File: config.mk
export PLATFORM = ihp-sg13g2
export DESIGN_NAME = uart_pixel_framer
export DESIGN_NICKNAME = d
export VERILOG_FILES = /design/src/rtl/uart_pixel_framer.sv
export SDC_FILE = /design/constraint.sdc
export NUM_CORES = 1
export LEC_CHECK = 0
export ABC_CLOCK_PERIOD_IN_PS = 2800
export BUFFER_PORTS_ARGS = -buffer_cell sg13g2_buf_2
export CORE_MARGIN = 22
export CORE_UTILIZATION = 62
export DETAILED_ROUTE_END_ITERATION = 10
export PLACE_DENSITY = 0.87
export SLEW_MARGIN = 20
export SYNTH_ARGS = -nofsm -noshare
export SYNTH_HDL_FRONTEND = slang
export SYNTH_SLANG_ARGS = --single-unit
File: constraint.sdc
create_clock -name clk -period 2.8 [get_ports clk]
set_input_delay 0.28 -clock clk [delete_from_list [all_inputs] [get_ports clk]]
set_output_delay 0.28 -clock clk [all_outputs]
set_load 0.02 [all_outputs]
File: src/rtl/uart_pixel_framer.sv
// uart_pixel_framer: parses a SYNC/W/H header from the UART byte stream and
// forwards exactly W*H pixel bytes, tagged with sof/eol/eof markers.
// Bytes outside a frame are dropped; a stalled frame is aborted by an
// inter-byte timeout so the parser always returns to hunting for sync.
module uart_pixel_framer #(
  parameter int unsigned DATA_W      = 8,
  parameter int unsigned DIM_W       = 16,
  parameter int unsigned MAX_DIM     = 1024,
  parameter logic [DATA_W-1:0] SYNC_BYTE = 'hA5,
  parameter int unsigned TIMEOUT_CYC = 100000
) (
  input  logic              clk,
  input  logic              rst,
  input  logic [DATA_W-1:0] in_data,
  input  logic              in_valid,
  output logic [DATA_W-1:0] pixel_out,
  output logic              pixel_out_valid,
  output logic              sof,
  output logic              eol,
  output logic              eof,
  output logic [DIM_W-1:0]  img_width,
  output logic [DIM_W-1:0]  img_height,
  output logic              frame_busy,
  output logic              hdr_err,
  output logic              timeout_err
);

  localparam int unsigned LP_HDR_W = 2 * DATA_W;
  localparam int unsigned LP_TO_W  = $clog2(TIMEOUT_CYC + 1);

  localparam logic [LP_HDR_W-1:0] LP_MAX_HDR = LP_HDR_W'(MAX_DIM);
  localparam logic [LP_TO_W-1:0]  LP_TO_LAST = LP_TO_W'(TIMEOUT_CYC - 1);
  localparam logic [LP_TO_W-1:0]  LP_TO_ONE  = LP_TO_W'(1);
  localparam logic [DIM_W-1:0]    LP_DIM_ONE = DIM_W'(1);

  typedef enum logic [2:0] {
    ST_IDLE   = 3'd0,
    ST_HDR0   = 3'd1,
    ST_HDR1   = 3'd2,
    ST_HDR2   = 3'd3,
    ST_HDR3   = 3'd4,
    ST_STREAM = 3'd5
  } state_t;

  state_t              r_state;
  logic [DATA_W-1:0]   r_w_hi;
  logic [DATA_W-1:0]   r_w_lo;
  logic [DATA_W-1:0]   r_h_hi;
  logic [DIM_W-1:0]    r_col;
  logic [DIM_W-1:0]    r_row;
  logic [LP_TO_W-1:0]  r_to_cnt;

  logic [DATA_W-1:0]   r_pix;
  logic                r_pix_vld;
  logic                r_sof;
  logic                r_eol;
  logic                r_eof;
  logic [DIM_W-1:0]    r_img_width;
  logic [DIM_W-1:0]    r_img_height;
  logic                r_busy;
  logic                r_hdr_err;
  logic                r_timeout_err;

  logic [LP_HDR_W-1:0] w_hdr_w;
  logic [LP_HDR_W-1:0] w_hdr_h;
  logic                w_hdr_ok;
  logic                w_last_col;
  logic                w_last_row;

  // Header is validated while the H_lo byte is still on the input bus.
  assign w_hdr_w  = {r_w_hi, r_w_lo};
  assign w_hdr_h  = {r_h_hi, in_data};
  assign w_hdr_ok = (w_hdr_w != '0) && (w_hdr_w <= LP_MAX_HDR) &&
                    (w_hdr_h != '0) && (w_hdr_h <= LP_MAX_HDR);

  // Latched dimensions are >= 1 by construction, so "-1" cannot underflow.
  assign w_last_col = (r_col == (r_img_width  - LP_DIM_ONE));
  assign w_last_row = (r_row == (r_img_height - LP_DIM_ONE));

  // Framing FSM: header parse, pixel forwarding with markers, timeout abort.
  always_ff @(posedge clk) begin
    if (rst) begin
      r_state       <= ST_IDLE;
      r_col         <= '0;
      r_row         <= '0;
      r_to_cnt      <= '0;
      r_pix         <= '0;
      r_pix_vld     <= 1'b0;
      r_sof         <= 1'b0;
      r_eol         <= 1'b0;
      r_eof         <= 1'b0;
      r_img_width   <= '0;
      r_img_height  <= '0;
      r_busy        <= 1'b0;
      r_hdr_err     <= 1'b0;
      r_timeout_err <= 1'b0;
    end else begin
      // Per-pixel qualifiers and error flags are single-cycle pulses.
      r_pix_vld     <= 1'b0;
      r_sof         <= 1'b0;
      r_eol         <= 1'b0;
      r_eof         <= 1'b0;
      r_hdr_err     <= 1'b0;
      r_timeout_err <= 1'b0;

      if (r_state == ST_IDLE) begin
        r_to_cnt <= '0;
        if (in_valid && (in_data == SYNC_BYTE)) begin
          r_state <= ST_HDR0;
          r_busy  <= 1'b1;
        end
      end else if (in_valid) begin
        // A byte arriving on the timeout cycle is consumed; no abort.
        r_to_cnt <= '0;
        case (r_state)
          ST_HDR0: begin
            r_w_hi  <= in_data;
            r_state <= ST_HDR1;
          end
          ST_HDR1: begin
            r_w_lo  <= in_data;
            r_state <= ST_HDR2;
          end
          ST_HDR2: begin
            r_h_hi  <= in_data;
            r_state <= ST_HDR3;
          end
          ST_HDR3: begin
            if (w_hdr_ok) begin
              r_img_width  <= DIM_W'(w_hdr_w);
              r_img_height <= DIM_W'(w_hdr_h);
              r_col        <= '0;
              r_row        <= '0;
              r_state      <= ST_STREAM;
            end else begin
              r_hdr_err <= 1'b1;
              r_busy    <= 1'b0;
              r_state   <= ST_IDLE;
            end
          end
          ST_STREAM: begin
            r_pix     <= in_data;
            r_pix_vld <= 1'b1;
            r_sof     <= (r_col == '0) && (r_row == '0);
            r_eol     <= w_last_col;
            r_eof     <= w_last_col && w_last_row;
            if (w_last_col) begin
              r_col <= '0;
              if (w_last_row) begin
                r_row   <= '0;
                r_busy  <= 1'b0;
                r_state <= ST_IDLE;
              end else begin
                r_row <= r_row + LP_DIM_ONE;
              end
            end else begin
              r_col <= r_col + LP_DIM_ONE;
            end
          end
          default: begin
            r_busy  <= 1'b0;
            r_state <= ST_IDLE;
          end
        endcase
      end else if (r_to_cnt == LP_TO_LAST) begin
        r_timeout_err <= 1'b1;
        r_busy        <= 1'b0;
        r_to_cnt      <= '0;
        r_col         <= '0;
        r_row         <= '0;
        r_state       <= ST_IDLE;
      end else begin
        r_to_cnt <= r_to_cnt + LP_TO_ONE;
      end
    end
  end

  assign pixel_out       = r_pix;
  assign pixel_out_valid = r_pix_vld;
  assign sof             = r_sof;
  assign eol             = r_eol;
  assign eof             = r_eof;
  assign img_width       = r_img_width;
  assign img_height      = r_img_height;
  assign frame_busy      = r_busy;
  assign hdr_err         = r_hdr_err;
  assign timeout_err     = r_timeout_err;

endmodule

; After elaboration in Yosys (flattened, before gate mapping)
; Cells that the tools add are included.
[totals]
ramBits = 0
rom_bits = 0
n_memories = 0
ff_bits = 123
output_inout_bits = 47
word_cells = 102
latchBits = 0
[op_classes]
bitwise = 5
n_mux = 28
order_cmp = 2
n_reduce_logical = 28
div_mod_pow = 0
shift = 0
n_addsub = 5
mul = 0
n_eq_ne = 17
[op_table]
columns = operator, count
row1 = $mux 16, 7
row2 = $pmux 16 s2, 2
row3 = $add 16x1->16 const B, 2
row4 = $eq 16x16->1, 2
row5 = $le 16x11->1 const B, 2
row6 = $logic_not 16->1, 2
row7 = $reduce_bool 16->1, 2
row8 = $sub 16x1->16 const B, 2
row9 = $reduce_and 4->1, 6
row10 = $mux 3, 7
row11 = $add 17x1->17 const B, 1
row12 = $eq 17x17->1 const B, 1
row13 = $pmux 3 s5, 1
row14 = $ne 4x4->1 const B, 3
row15 = $reduce_or 4->1, 3
row16 = $mux 1, 10
row17 = $reduce_or 3->1, 3
row18 = $eq 8x8->1 const B, 1
row19 = $eq 3x2->1 const B, 2
row20 = $eq 3x3->1 const B, 2
row21 = $logic_and 1x1->1, 6
row22 = $ne 3x3->1 const B, 2
row23 = $reduce_and 6->1, 1
row24 = $not 1->1, 5
row25 = other kinds (10), 10

; Depth between registers and ports, before layout
; Gate-level depths: netlist of run 1.
[depth]
word_depth = 8
depth_mapped = 14

; Least setup slack after synthesis of run 1
; OpenSTA, ideal clock, no wires.
[synth_timing]
kind = register to register
startpoint = register r_img_width[0] (netlist: img_width[0])
endpoint = register r_row[15]
period_less_slack_ns = 1.873
path_stages_with_launch = 15
t_arrival_ns = 1.748
setup_slack_ns = 0.927
setup_time_ns = 0.125
n_path_buf = 5
required_ns = 2.675
cell_sequence = dfrbpq_1 -> buf_4 -> or4_1 -> buf_4 -> nor4_1 -> xnor2_1 -> nor3_1 -> nand4_1 -> o21ai_1 -> buf_4 -> and2_2 -> a21o_1 -> buf_4 -> buf_8 -> a21oi_1
[synth_via]
elab_chain_cells = 4
[synth_rtl]
columns = item, line
row1 = from (decl), 58  ; logic [DIM_W-1:0] r_img_width;
row2 = from (signal assigned), 130  ; r_img_width <= DIM_W'(w_hdr_w);
row3 = $sub 16x1->16, 77  ; assign w_last_col = (r_col == (r_img_width - LP_DIM_ONE));
row4 = $eq 16x16->1, 77
row5 = $ne 3x3->1 (no source line), n/a
row6 = $reduce_and 5->1 (no source line), n/a
row7 = to (signal assigned), 154  ; r_row <= r_row + LP_DIM_ONE;
row8 = to (decl), 50  ; logic [DIM_W-1:0] r_row;
; No other way between the ends.
; A chain may end at the register's enable or synchronous reset.

; Final worst setup path of run 1
[layout_timing]
startpoint = register r_img_width[1] (netlist: img_width[1])
endpoint = register r_row[12]
; The elaborated chain is that of the path after synthesis.

==> results summary, run 1 <==
In this run the static leakage power is 371.7 nW. The clock transition at the register clock pins on the worst setup and hold paths after CTS is 0.02 ns. The worst-case clock buffer depth is 3. The launching element type of the critical path is a flip-flop. For the worst-skew pair, the clock arrives at the later sink with an insertion delay of 0.37 ns. The final antenna-violating net count is 0. The via-per-instance ratio is 6.208. CTS built an H-tree with a depth of 5. The placeable core region came out at 18,940 um^2. The peak ir drop on the vdd network came out at 4.328 mV.

The element type at the critical path end is a flip-flop. The slew at the pin with the worst max-slew slack came out at 0.7982 ns. 0 antenna diodes ended up in the layout.

After detailed routing, the average wire length per cell comes to 26.01 um. The total I/O pin count is 58. The number of clock buffers inserted by TritonCTS is 49.

The floorplan die area is 33,600 um^2. The filler cell count came out at 736. The die height is 183.3 um. The total of hold buffers inserted after clock tree synthesis is 0. In the final timing run, aggregate negative setup slack is 0 ns.

The non-filler instance count after layout is 920. Synthesis inferred 123 register bits. In this run the core area contains 36 standard-cell rows.

TritonCTS built the clock tree. The synthesis-to-layout area growth came out at 22.15%. The root buffer cell chosen for the clock tree is buf_8. In this run the worst hold path is classified as in2reg. The run finished, with violations left. The critical path data required time came out at 3.03 ns. The upper clock frequency limit came out at 408.4 MHz.

After synthesis, the netlist uses 35 different library cells. The effective utilization at floorplan came out at 63.52%. The final layout contains 928 nets. Sequential cells were found to cover 50.08% of the synthesized design area. The TritonCTS sink count came out at 123. For this run, the leading register cell type out of synthesis is dfrbpq_1. Data on the critical path arrives at its endpoint at 2.68 ns. Dividing the synthesized area by the synthesized cell count gives 16.97 um^2. The sum of Metal3 wire segment lengths after detailed routing is 9187 um. The hold violation count in the final report is 0.

The total Metal4 wirelength after detailed routing came out at 1581 um. The final RePlAce weighted congestion came out at 0.5217. For this run, the number of Yosys warnings is 1.

The overall track demand over capacity in global routing is 9.791%. The first routing iteration left 357 violations. The die is 183.3 um wide. The pin count of the biggest net entering global routing came out at 17. The max-fanout violation count came to 1. The sum of net half-perimeters after detailed placement is 16,780 um.

The placed cell count came out at 866. The largest clock skew in the final design is 0.006969 ns. The design received a total of 0 well taps at floorplan.

The total via count after detailed routing is 5,711. The initial antenna violation count was 0. Setup violations remaining at the end of the flow were counted as 0. The leftover overflow at the end of global routing is 0. The worst setup path is of the reg2reg kind.

The first-pass iteration count of the detailed router came out at 5. Setup repair after global routing left no endpoint under its margin. The final reports fail on max-fanout violations. The final-report max-slew violation count is 0.

The via count of the first global-routing pass is 5,642. The relative slew slack is 68.16%. The cell area that synthesis handed to floorplanning was 12,030 um^2.

The share of cells above drive strength 1 came out at 12.50%. The post-synthesis cell count came out at 709. The detailed router put a total of 13,070 um of wire on Metal2. The clock period could shrink to 2.448 ns. The post-cts sizing count is 0. The global-route wire length before repair came out at 38,040 um.

The number of buffer cells added on primary ports is 57. The power per cell area is 374.9 nW/um^2. Post-CTS timing repair inserted 0 buffers for setup. For this run, design rule violations remaining after detail routing come to 0.

For this block, the routed nets add up to 23,930 um of wire. The tool flagged a number of max-cap violations equal to 0. The final clock period utilization by the worst path came out at 87.45%. The maximum net fanout on the critical path came out at 8. In the layout the commonest cells are dfrbpq_1 (123), tiehi (123), nand2_1 (83), nor2_1 (64), buf_2 (57).
-- worst paths after layout --
| check | start | endpoint | slack, ns | cells after the start |
|---|---|---|---|---|
| setup / recovery | img_width[1]$_SDFFE_PP0P_ | r_row[12]$_SDFFE_PP0P_ | 0.35 | 10 |
| hold / removal | rst | img_height[10]$_SDFFE_PP0P_ | 0.10 | 2 |
| setup reg to reg | img_width[1]$_SDFFE_PP0P_ | r_row[12]$_SDFFE_PP0P_ | 0.35 | 10 |
| hold reg to reg | img_width[15]$_SDFFE_PP0P_ | img_width[15]$_SDFFE_PP0P_ | 0.29 | 1 |
-- per-stage QoR --
step	setup WS (ns)	util [%]	hold WS (ns)	cell area [um^2]	total power [mW]
2_1_floorplan	0.9268	-	0.2809	12920	3.015
3_3_place_gp	0.5683	69.50	0.2844	13170	3.105
3_5_place_dp	0.4432	69.50	0.2924	13170	3.130
4_1_cts	0.3951	77.59	0.1009	14700	5.510
5_1_grt	0.1968	77.59	0.09983	14700	5.671
6_report	0.3515	77.59	0.1025	14700	5.510
-- synthesized netlist by cell type (23+ instances only) --
library cell	n	share of area (%)
dfrbpq_1	123	50
nand2_1	83	5.0
nor2_1	64	3.9
a21oi_1	47	3.5
buf_1	39	2.4
xnor2_1	37	4.5
xor2_1	33	4.0
mux2_1	31	4.7
inv_1	28	1.3
nor3_1	27	2.0
nor4_1	24	2.2
and2_1	23	1.7
-- power by group --
part           switching (mW)  internal [mW]
Clock                   0.674           1.69
Sequential             0.0784           2.58
Combinational           0.293          0.194
-- registers in the layout (all words and copies together) (netlist names) --
register,count
pixel_out_valid,1
img_height,16
frame_busy,1
r_state,3
pixel_out,8
r_w_lo,8
r_to_cnt,17
r_h_hi,8
r_row,16
timeout_err,1
eol,1
sof,1
eof,1
img_width,16
r_w_hi,8
r_col,16
hdr_err,1
-- kinds of logic after synthesis --
family,share of synthesized area (%)
AND/OR/NAND/NOR,24.52
flip-flops,50.08
buffers and inverters,5.369
AO/OA/AOI/OAI,6.528
XOR/XNOR,8.445
multiplexers,4.992
other,0.06032
-- layer usage --
layer / GRT usage [%] / part of all wire [%] / up-vias
Metal5: 0 / 0.38 / -
Metal1: - / - / 2827
Metal2: 27.06 / 55 / 2605
Metal4: 0.6446 / 6.6 / 10
Metal3: 13.22 / 38 / 269
-- final cells by class --
| type | count | area (um^2) | area share (%) |
|---|---|---|---|
| clock buffers | 49 | 1504 | 10.23 |
| repair buffers | 88 | 742.1 | 5.049 |
| flip-flops and latches | 123 | 6026 | 41.00 |
| inverters | 28 | 152.4 | 1.037 |
| clock inverters | 5 | 27.22 | 0.1852 |
| tie cells | 123 | 892.7 | 6.074 |
| multi-input cells | 504 | 5352 | 36.42 |
-- critical path, cell delays in order, from the launching register on --
cell	delay (ns)
dfrbpq_1	0.24
or4_1	0.33
nor4_2	0.22
and2_1	0.17
mux4_1	0.11
a22oi_1	0.12
o21ai_1	0.38
nand3_1	0.41
buf_1	0.17
o21ai_1	0.09
a21oi_1	0.08
Note: power is estimated with default switching activity, not from simulation.
==> run 2, diff against run 1 <==
- CORE_UTILIZATION: 62 -> 29
- PLACE_DENSITY: 0.87 -> 0.47
==> results summary, run 2 (synthesis results as in run 1) <==
The number of well-tap cells placed came out at 0 (unchanged). Setup repair after global routing left no endpoint under its margin. The power per cell area is 373.0 nW/um^2 (-0.52%). The largest stage delay on the critical path came out at 0.37 ns (-0.04 ns). The critical path in this run is classified as reg2reg.

The total of hold buffers inserted after clock tree synthesis came out at 0 (unchanged). The mean routed wirelength per cell came out at 25.48 um (-2.0%). The worst hold path belongs to the class in2reg. TritonCTS built the clock tree. The relative slew slack came out at 81.37% (+13 points).

The max capacitance violation total came out at 0 (unchanged). The total setup buffers inserted after CTS is 0 (unchanged). The chip width is 247.7 um (+35%).

The worst hold path stage count came to 2 (unchanged). The final RePlAce weighted congestion is 0.5113 (-2.0%). The worst-case clock buffer depth is 3 (unchanged). The cell area after layout came to 14,700 um^2 (unchanged). The leftover overflow at the end of global routing is 0 (unchanged). The hold violation count in the final report came out at 0 (unchanged). The multi-input gate area in the final layout came to 5352 um^2 (unchanged). The total wirelength of the detailed-routed design is 23,440 um (-2.0%). STA classifies the critical path startpoint as a flip-flop. The slew at the pin with the worst max-slew slack came to 0.4671 ns (-0.3311 ns). The floorplan row count came out at 53 (+47%). The signal on the critical path passes through or4_1, nor4_1, xnor2_1, nor3_1, nand4_1, o21ai_1, nand2_2, nand2b_1, buf_1, nor2_1.

The area after detailed placement is 13,170 um^2 (unchanged). The pin count of the biggest net entering global routing is 17 (unchanged). The upper clock frequency limit is 430.1 MHz (+5.3%). The placed cell count came out at 866 (unchanged). The top cell types in the final layout, fill and taps aside, are dfrbpq_1 (123), tiehi (123), nand2_1 (83), nor2_1 (64), buf_2 (57). The sum of net half-perimeters after detailed placement is 18,090 um (+7.8%). Among all stages on the critical path, the largest delay is contributed by o21ai_1. The number of cells on the worst reg-to-reg path came out at 10 (unchanged).

The number of H-tree levels came out at 5 (unchanged). The clock latency at the later pin of the worst-skew pair is 0.37 ns (about the same). The placeable core region came out at 40,770 um^2 (+120%).

The TritonCTS sink count came out at 123 (unchanged). The via count of the first global-routing pass came to 5,513 (-2.3%). The number of design-rule violations left by the first detailed-router iteration came out at 196 (-45%). The flip-flop count of the largest register, all copies and words added was 17 (unchanged).

The number of clock buffers inserted by TritonCTS is 49 (unchanged). The sequential cell area in the final layout is 6026 um^2 (unchanged). The final clock period utilization by the worst path is 83.04% (-4.4 points). The max-fanout violation count is 1 (unchanged).

The count of final setup violators was 0 (unchanged). The via-per-instance ratio came out at 5.549 (-11%). The element type at the critical path end is a flip-flop.

The final antenna-violating net count came out at 0 (unchanged). The worst slack on hold paths is 0.08667 ns (-0.01581 ns). The layout net count is 928 (unchanged). The non-filler instance count after layout was 920 (unchanged). The first-pass iteration count of the detailed router came out at 4 (-1). The total power draw came out at 5.482 mW (-0.52%).

The setup TNS is 0 ns (unchanged). The register with the most flip-flops in the final layout is r_to_cnt. The floorplan die area is 61,350 um^2 (+83%). The share of cells above drive strength 1 came out at 12.50% (unchanged). The synthesis-to-layout area growth is 22.15% (unchanged). The minimum clock period came out at 2.325 ns (-0.1233 ns). The flow ran to the end, but the final reports show violations. The critical path data required time came out at 3.05 ns (+0.02 ns).

The peak ir drop on the vdd network came out at 12.49 mV (+190%). The effective utilization at floorplan came out at 29.51% (-34 points). The critical path arrival came out at 2.57 ns (-0.11 ns). The die height came out at 247.7 um (+35%). The clock transition at the register clock pins on the worst setup and hold paths after CTS is 0.02 ns (about the same). The final-report max-slew violation count is 0 (unchanged).

The maximum net fanout on the critical path is 8 (unchanged). The reg-to-reg setup timing slack is 0.47 ns (+0.12 ns). The count of antenna diodes in the layout was 0 (unchanged). The total I/O pin count came out at 58 (unchanged).

The global-route wire length before repair is 36,710 um (-3.5%). The leakage power summed over all cells came to 1696 nW (+360%). The initial antenna violation count came out at 0 (unchanged).

The total via count after detailed routing came out at 5,105 (-11%). The clock tree root buffer cell is buf_8. The number of design rule violations left after detail routing came to 0 (unchanged). The post-cts sizing count came out at 0 (unchanged).

The filler cell count is 2,638 (+260%). The largest clock skew in the final design came to 0.005093 ns (-0.001876 ns). The checks that failed: max-fanout violations.

The number of buffer cells added on primary ports is 57 (unchanged). The overall track demand over capacity in global routing is 5.269% (-4.5 points).
==> run 2: worst max-delay path, delay by kind of cell, from the launching register on <==
family | cells | cell delay, ns
simple gates | 7 | 1.30
buf+inv | 1 | 0.19
compound gates | 1 | 0.37
xor+xnor | 1 | 0.11
flops | 1 | 0.24
==> run 2: cell type report <==
class	instances	share of cell area [%]
sequential	123	41.00
multi-input combinational	504	36.42
clock buffer	49	10.23
clock inverter	5	0.1852
inverter	28	1.037
timing repair buffer	88	5.049
tie	123	6.074
==> run 2: where the power goes <==
part	internal (mW)	switching (mW)
clock network	1.70	0.671
registers	2.58	0.0723
logic	0.192	0.275
total	4.46	1.02
==> run 2: per-stage QoR <==
stage / worst slack [ns] / utilization (%)
finish: 0.4748 / 36.04
detailed placement: 0.3771 / 32.29
CTS: 0.4496 / 36.04
global placement: 0.3983 / 32.29
floorplan: 0.9268 / -
global route: 0.1724 / 36.04
==> run 2: worst paths after layout <==
| path | from | endpoint |
|---|---|---|
| hold reg to reg | img_height[15]$_SDFFE_PP0P_ | img_height[15]$_SDFFE_PP0P_ |
| setup reg to reg | img_width[1]$_SDFFE_PP0P_ | r_col[0]$_SDFFE_PP0P_ |
| hold / removal | rst | r_state[0]$_SDFFE_PP0P_ |
| setup / recovery | img_width[1]$_SDFFE_PP0P_ | r_col[0]$_SDFFE_PP0P_ |
==> run 2: per-layer routing <==
layer / vias to the layer above / GRT usage [%] / part of all wire (%) / wire, um
Metal3: 26 / 9.255 / 48 / 11230
Metal2: 2260 / 12.08 / 52 / 12090
Metal5: - / 0 / 0 / 0
Metal1: 2819 / - / - / -
Metal4: 0 / 0 / 0.52 / 123
==> run 3, diff against run 2 <==
- ABC_CLOCK_PERIOD_IN_PS: 2800 -> 2200
- clock period: 2.8 -> 2.2 ns (I/O delays scaled with it)
==> results summary, run 3 (synthesis results as in run 1) <==
The Metal3 usage in global routing came out at 9.249% (about the same). The clock tree from TritonCTS is built. The clock transition at the register clock pins on the worst setup and hold paths after CTS came out at 0.03 ns (about the same). In this run the worst hold path is classified as in2reg.

The combinational group share of total power came out at 8.7% (+0.2 points). The count of buffering cells on the critical path with inverters included is 1 (unchanged). The mean routed wirelength per cell is 25.47 um (about the same). The final-report max-slew violation count came out at 0 (unchanged).

The max-fanout violation count came out at 1 (unchanged). The via-per-instance ratio came out at 5.498 (-0.91%). The top cell types in the final layout, fill and taps aside, are dfrbpq_1 (123), tiehi (123), nand2_1 (83), buf_2 (67), nor2_1 (64). The run finished, with violations left. The number of clock buffers inserted by TritonCTS came to 49 (unchanged).

The total I/O pin count came to 58 (unchanged). The leakage power summed over all cells came out at 1683 nW (-0.76%). The largest clock skew in the final design came out at 0.006612 ns (+0.001519 ns). The minimum clock period came out at 2.009 ns (-0.3158 ns).

The final clock period utilization by the worst path is 91.34% (+8.3 points). The peak ir drop on the vdd network is 6.315 mV (-49%). From synthesis to final layout, the design area changed by 23.69%.

The global-route track usage on Metal2 is 12.47% (+0.39 points). The element type at the critical path end is a flip-flop. The share of total power in the clock network is 43.2% (about the same). The first-pass iteration count of the detailed router came to 4 (unchanged). The number of H-tree levels came out at 5 (unchanged). By instance count, the cell type seen most on the critical path is a221oi_1. The via count of the first global-routing pass was 5,458 (-1.0%). The internal power of the cells came out at 5.694 mW (+28%). The upper clock frequency limit is 497.7 MHz (+16%). The flip-flop count of the largest register, all copies and words added came out at 17 (unchanged). The total via count after detailed routing is 5,185 (+1.6%). The worst setup path is launched from a flip-flop. The checks that failed: max-fanout violations. Walking the worst path, the cells encountered are nor3_2, buf_1, nand4_1, nor2b_1, a221oi_1, o21ai_1, or4_1, or2_1, a221oi_1, a221oi_1. The die height came to 247.7 um (unchanged).

The setup TNS is 0 ns (unchanged). The number of design rule violations left after detail routing was 0 (unchanged). The effective utilization at floorplan is 29.51% (unchanged).

The floorplan die area came out at 61,350 um^2 (unchanged). The floorplan row count came to 53 (unchanged). The relative slew slack was 87.22% (+5.8 points).

The leftover overflow at the end of global routing is 0 (unchanged). The sum of net half-perimeters after detailed placement is 18,420 um (+1.8%). The busiest metal layer after global routing is Metal2. The clock latency at the later pin of the worst-skew pair is 0.37 ns (about the same). The share of cells above drive strength 1 was 13.26% (+0.76 points). The total wirelength of the detailed-routed design came out at 24,020 um (+2.5%). The portion of total power attributed to sequential cells came to 48.1% (-0.2 points). The clock tree root buffer cell is buf_8. The maximum net fanout on the critical path came to 7 (-1). The final RePlAce weighted congestion came out at 0.5093 (-0.39%). The number of well-tap cells placed is 0 (unchanged).

The switching power of the nets came out at 1.307 mW (+28%). The overall track demand over capacity in global routing is 5.353% (+0.085 points). The final antenna-violating net count is 0 (unchanged). The count of antenna diodes in the layout is 0 (unchanged). The power per cell area is 470.5 nW/um^2 (+26%). The register ranked first by flip-flop count is r_to_cnt.

The critical path's slowest cell is or4_1. The number of buffer cells added on primary ports was 57 (unchanged). The worst slack on hold paths is 0.04048 ns (-0.04619 ns). The critical path data required time came to 2.42 ns (-0.63 ns). The worst-case clock buffer depth is 3 (unchanged).

The kind of cell adding the most delay to the critical path is simple AND/OR/NAND/NOR gates. The least setup slack across all paths after layout came out at 0.1906 ns (-0.2842 ns). The max capacitance violation total is 0 (unchanged). The hold violation count in the final report is 0 (unchanged). The layout net count was 951 (+2.5%). The slew at the pin with the worst max-slew slack is 0.3205 ns (-0.1467 ns). The largest stage delay on the critical path came out at 0.29 ns (-0.08 ns). The post-cts sizing count came out at 0 (unchanged). The worst setup path category is reg2reg.

The worst setup slack before clock tree synthesis is 0.08307 ns (-0.2940 ns). The placed cell count came to 886 (+2.3%). The TritonCTS sink count was 123 (unchanged). The non-filler instance count after layout came to 943 (+2.5%). The pin count of the biggest net entering global routing came out at 17 (unchanged).

The switching share of power was 18.66% (+0.096 points). The chip width came out at 247.7 um (unchanged). The global-route wire length before repair came out at 37,130 um (+1.2%). The number of design-rule violations left by the first detailed-router iteration is 212 (+8.2%). The initial antenna violation count came to 0 (unchanged). The global-route track usage on Metal4 is 0% (unchanged).

The count of final setup violators came to 0 (unchanged). The placeable core region is 40,770 um^2 (unchanged). The critical path arrival was 2.23 ns (-0.34 ns).
## run 3: cell types whose count changed in the layout (fill, tap and decap cells not counted)
cell | before | now
buf_2 | 57 | 67
buf_1 | 31 | 44
## run 3: power by group through the flow
stage / clock [mW] / sequential (mW) / combinational [mW]
2_1_floorplan: 0 / 3.36 / 0.475
3_3_place_gp: 0 / 3.40 / 0.606
3_5_place_dp: 0 / 3.40 / 0.607
4_1_cts: 3.08 / 3.37 / 0.610
5_1_grt: 3.20 / 3.39 / 0.685
6_report: 3.03 / 3.37 / 0.607
## run 3: final timing paths
kind / start / endpoint / slack, ns / cells after the start
setup reg to reg: img_height[1]$_SDFFE_PP0P_ / r_state[2]$_SDFFE_PP0P_ / 0.19 / 10
hold / removal: rst / pixel_out[2]$_SDFFE_PP0P_ / 0.04 / 2
setup / recovery: img_height[1]$_SDFFE_PP0P_ / r_state[2]$_SDFFE_PP0P_ / 0.19 / 10
hold reg to reg: img_width[15]$_SDFFE_PP0P_ / img_width[15]$_SDFFE_PP0P_ / 0.29 / 1
## run 3: through the flow
step                area [um^2]  utilization [%]  total power, mW
CTS                       14860            36.44            7.059
global placement          13330            32.68            4.002
detailed placement        13330            32.68            4.003
global route              14880            36.50            7.276
floorplan                 12920                -            3.837
finish                    14880            36.50            7.002
## run 3: worst register-to-register path, stage by stage, from the launching register on
cell and delay (ns):
dfrbpq_1 0.23, nor3_2 0.22, buf_1 0.14, nand4_1 0.11, nor2b_1 0.10, a221oi_1 0.17
o21ai_1 0.09, or4_1 0.29, or2_1 0.16, a221oi_1 0.24, a221oi_1 0.13
## run 3: per-layer routing
layer	vias up	wire [um]
Metal3	24	11490
Metal2	2291	12340
Metal1	2870	-
Metal5	-	0
Metal4	0	186
## run 3: cell type report
class	instances	area, um^2
clock inverter	5	27.22
inverter	28	152.4
fill	2637	25890
multi-input combinational	504	5352
timing repair buffer	111	927.2
sequential	123	6026
clock buffer	49	1504
tie	123	892.7
## run 3: repair_timing
item / CTS / global route
setup buffers: 0 / 3
endpoints found under the setup margin: 0 / 26
hold buffers: 0 / 0
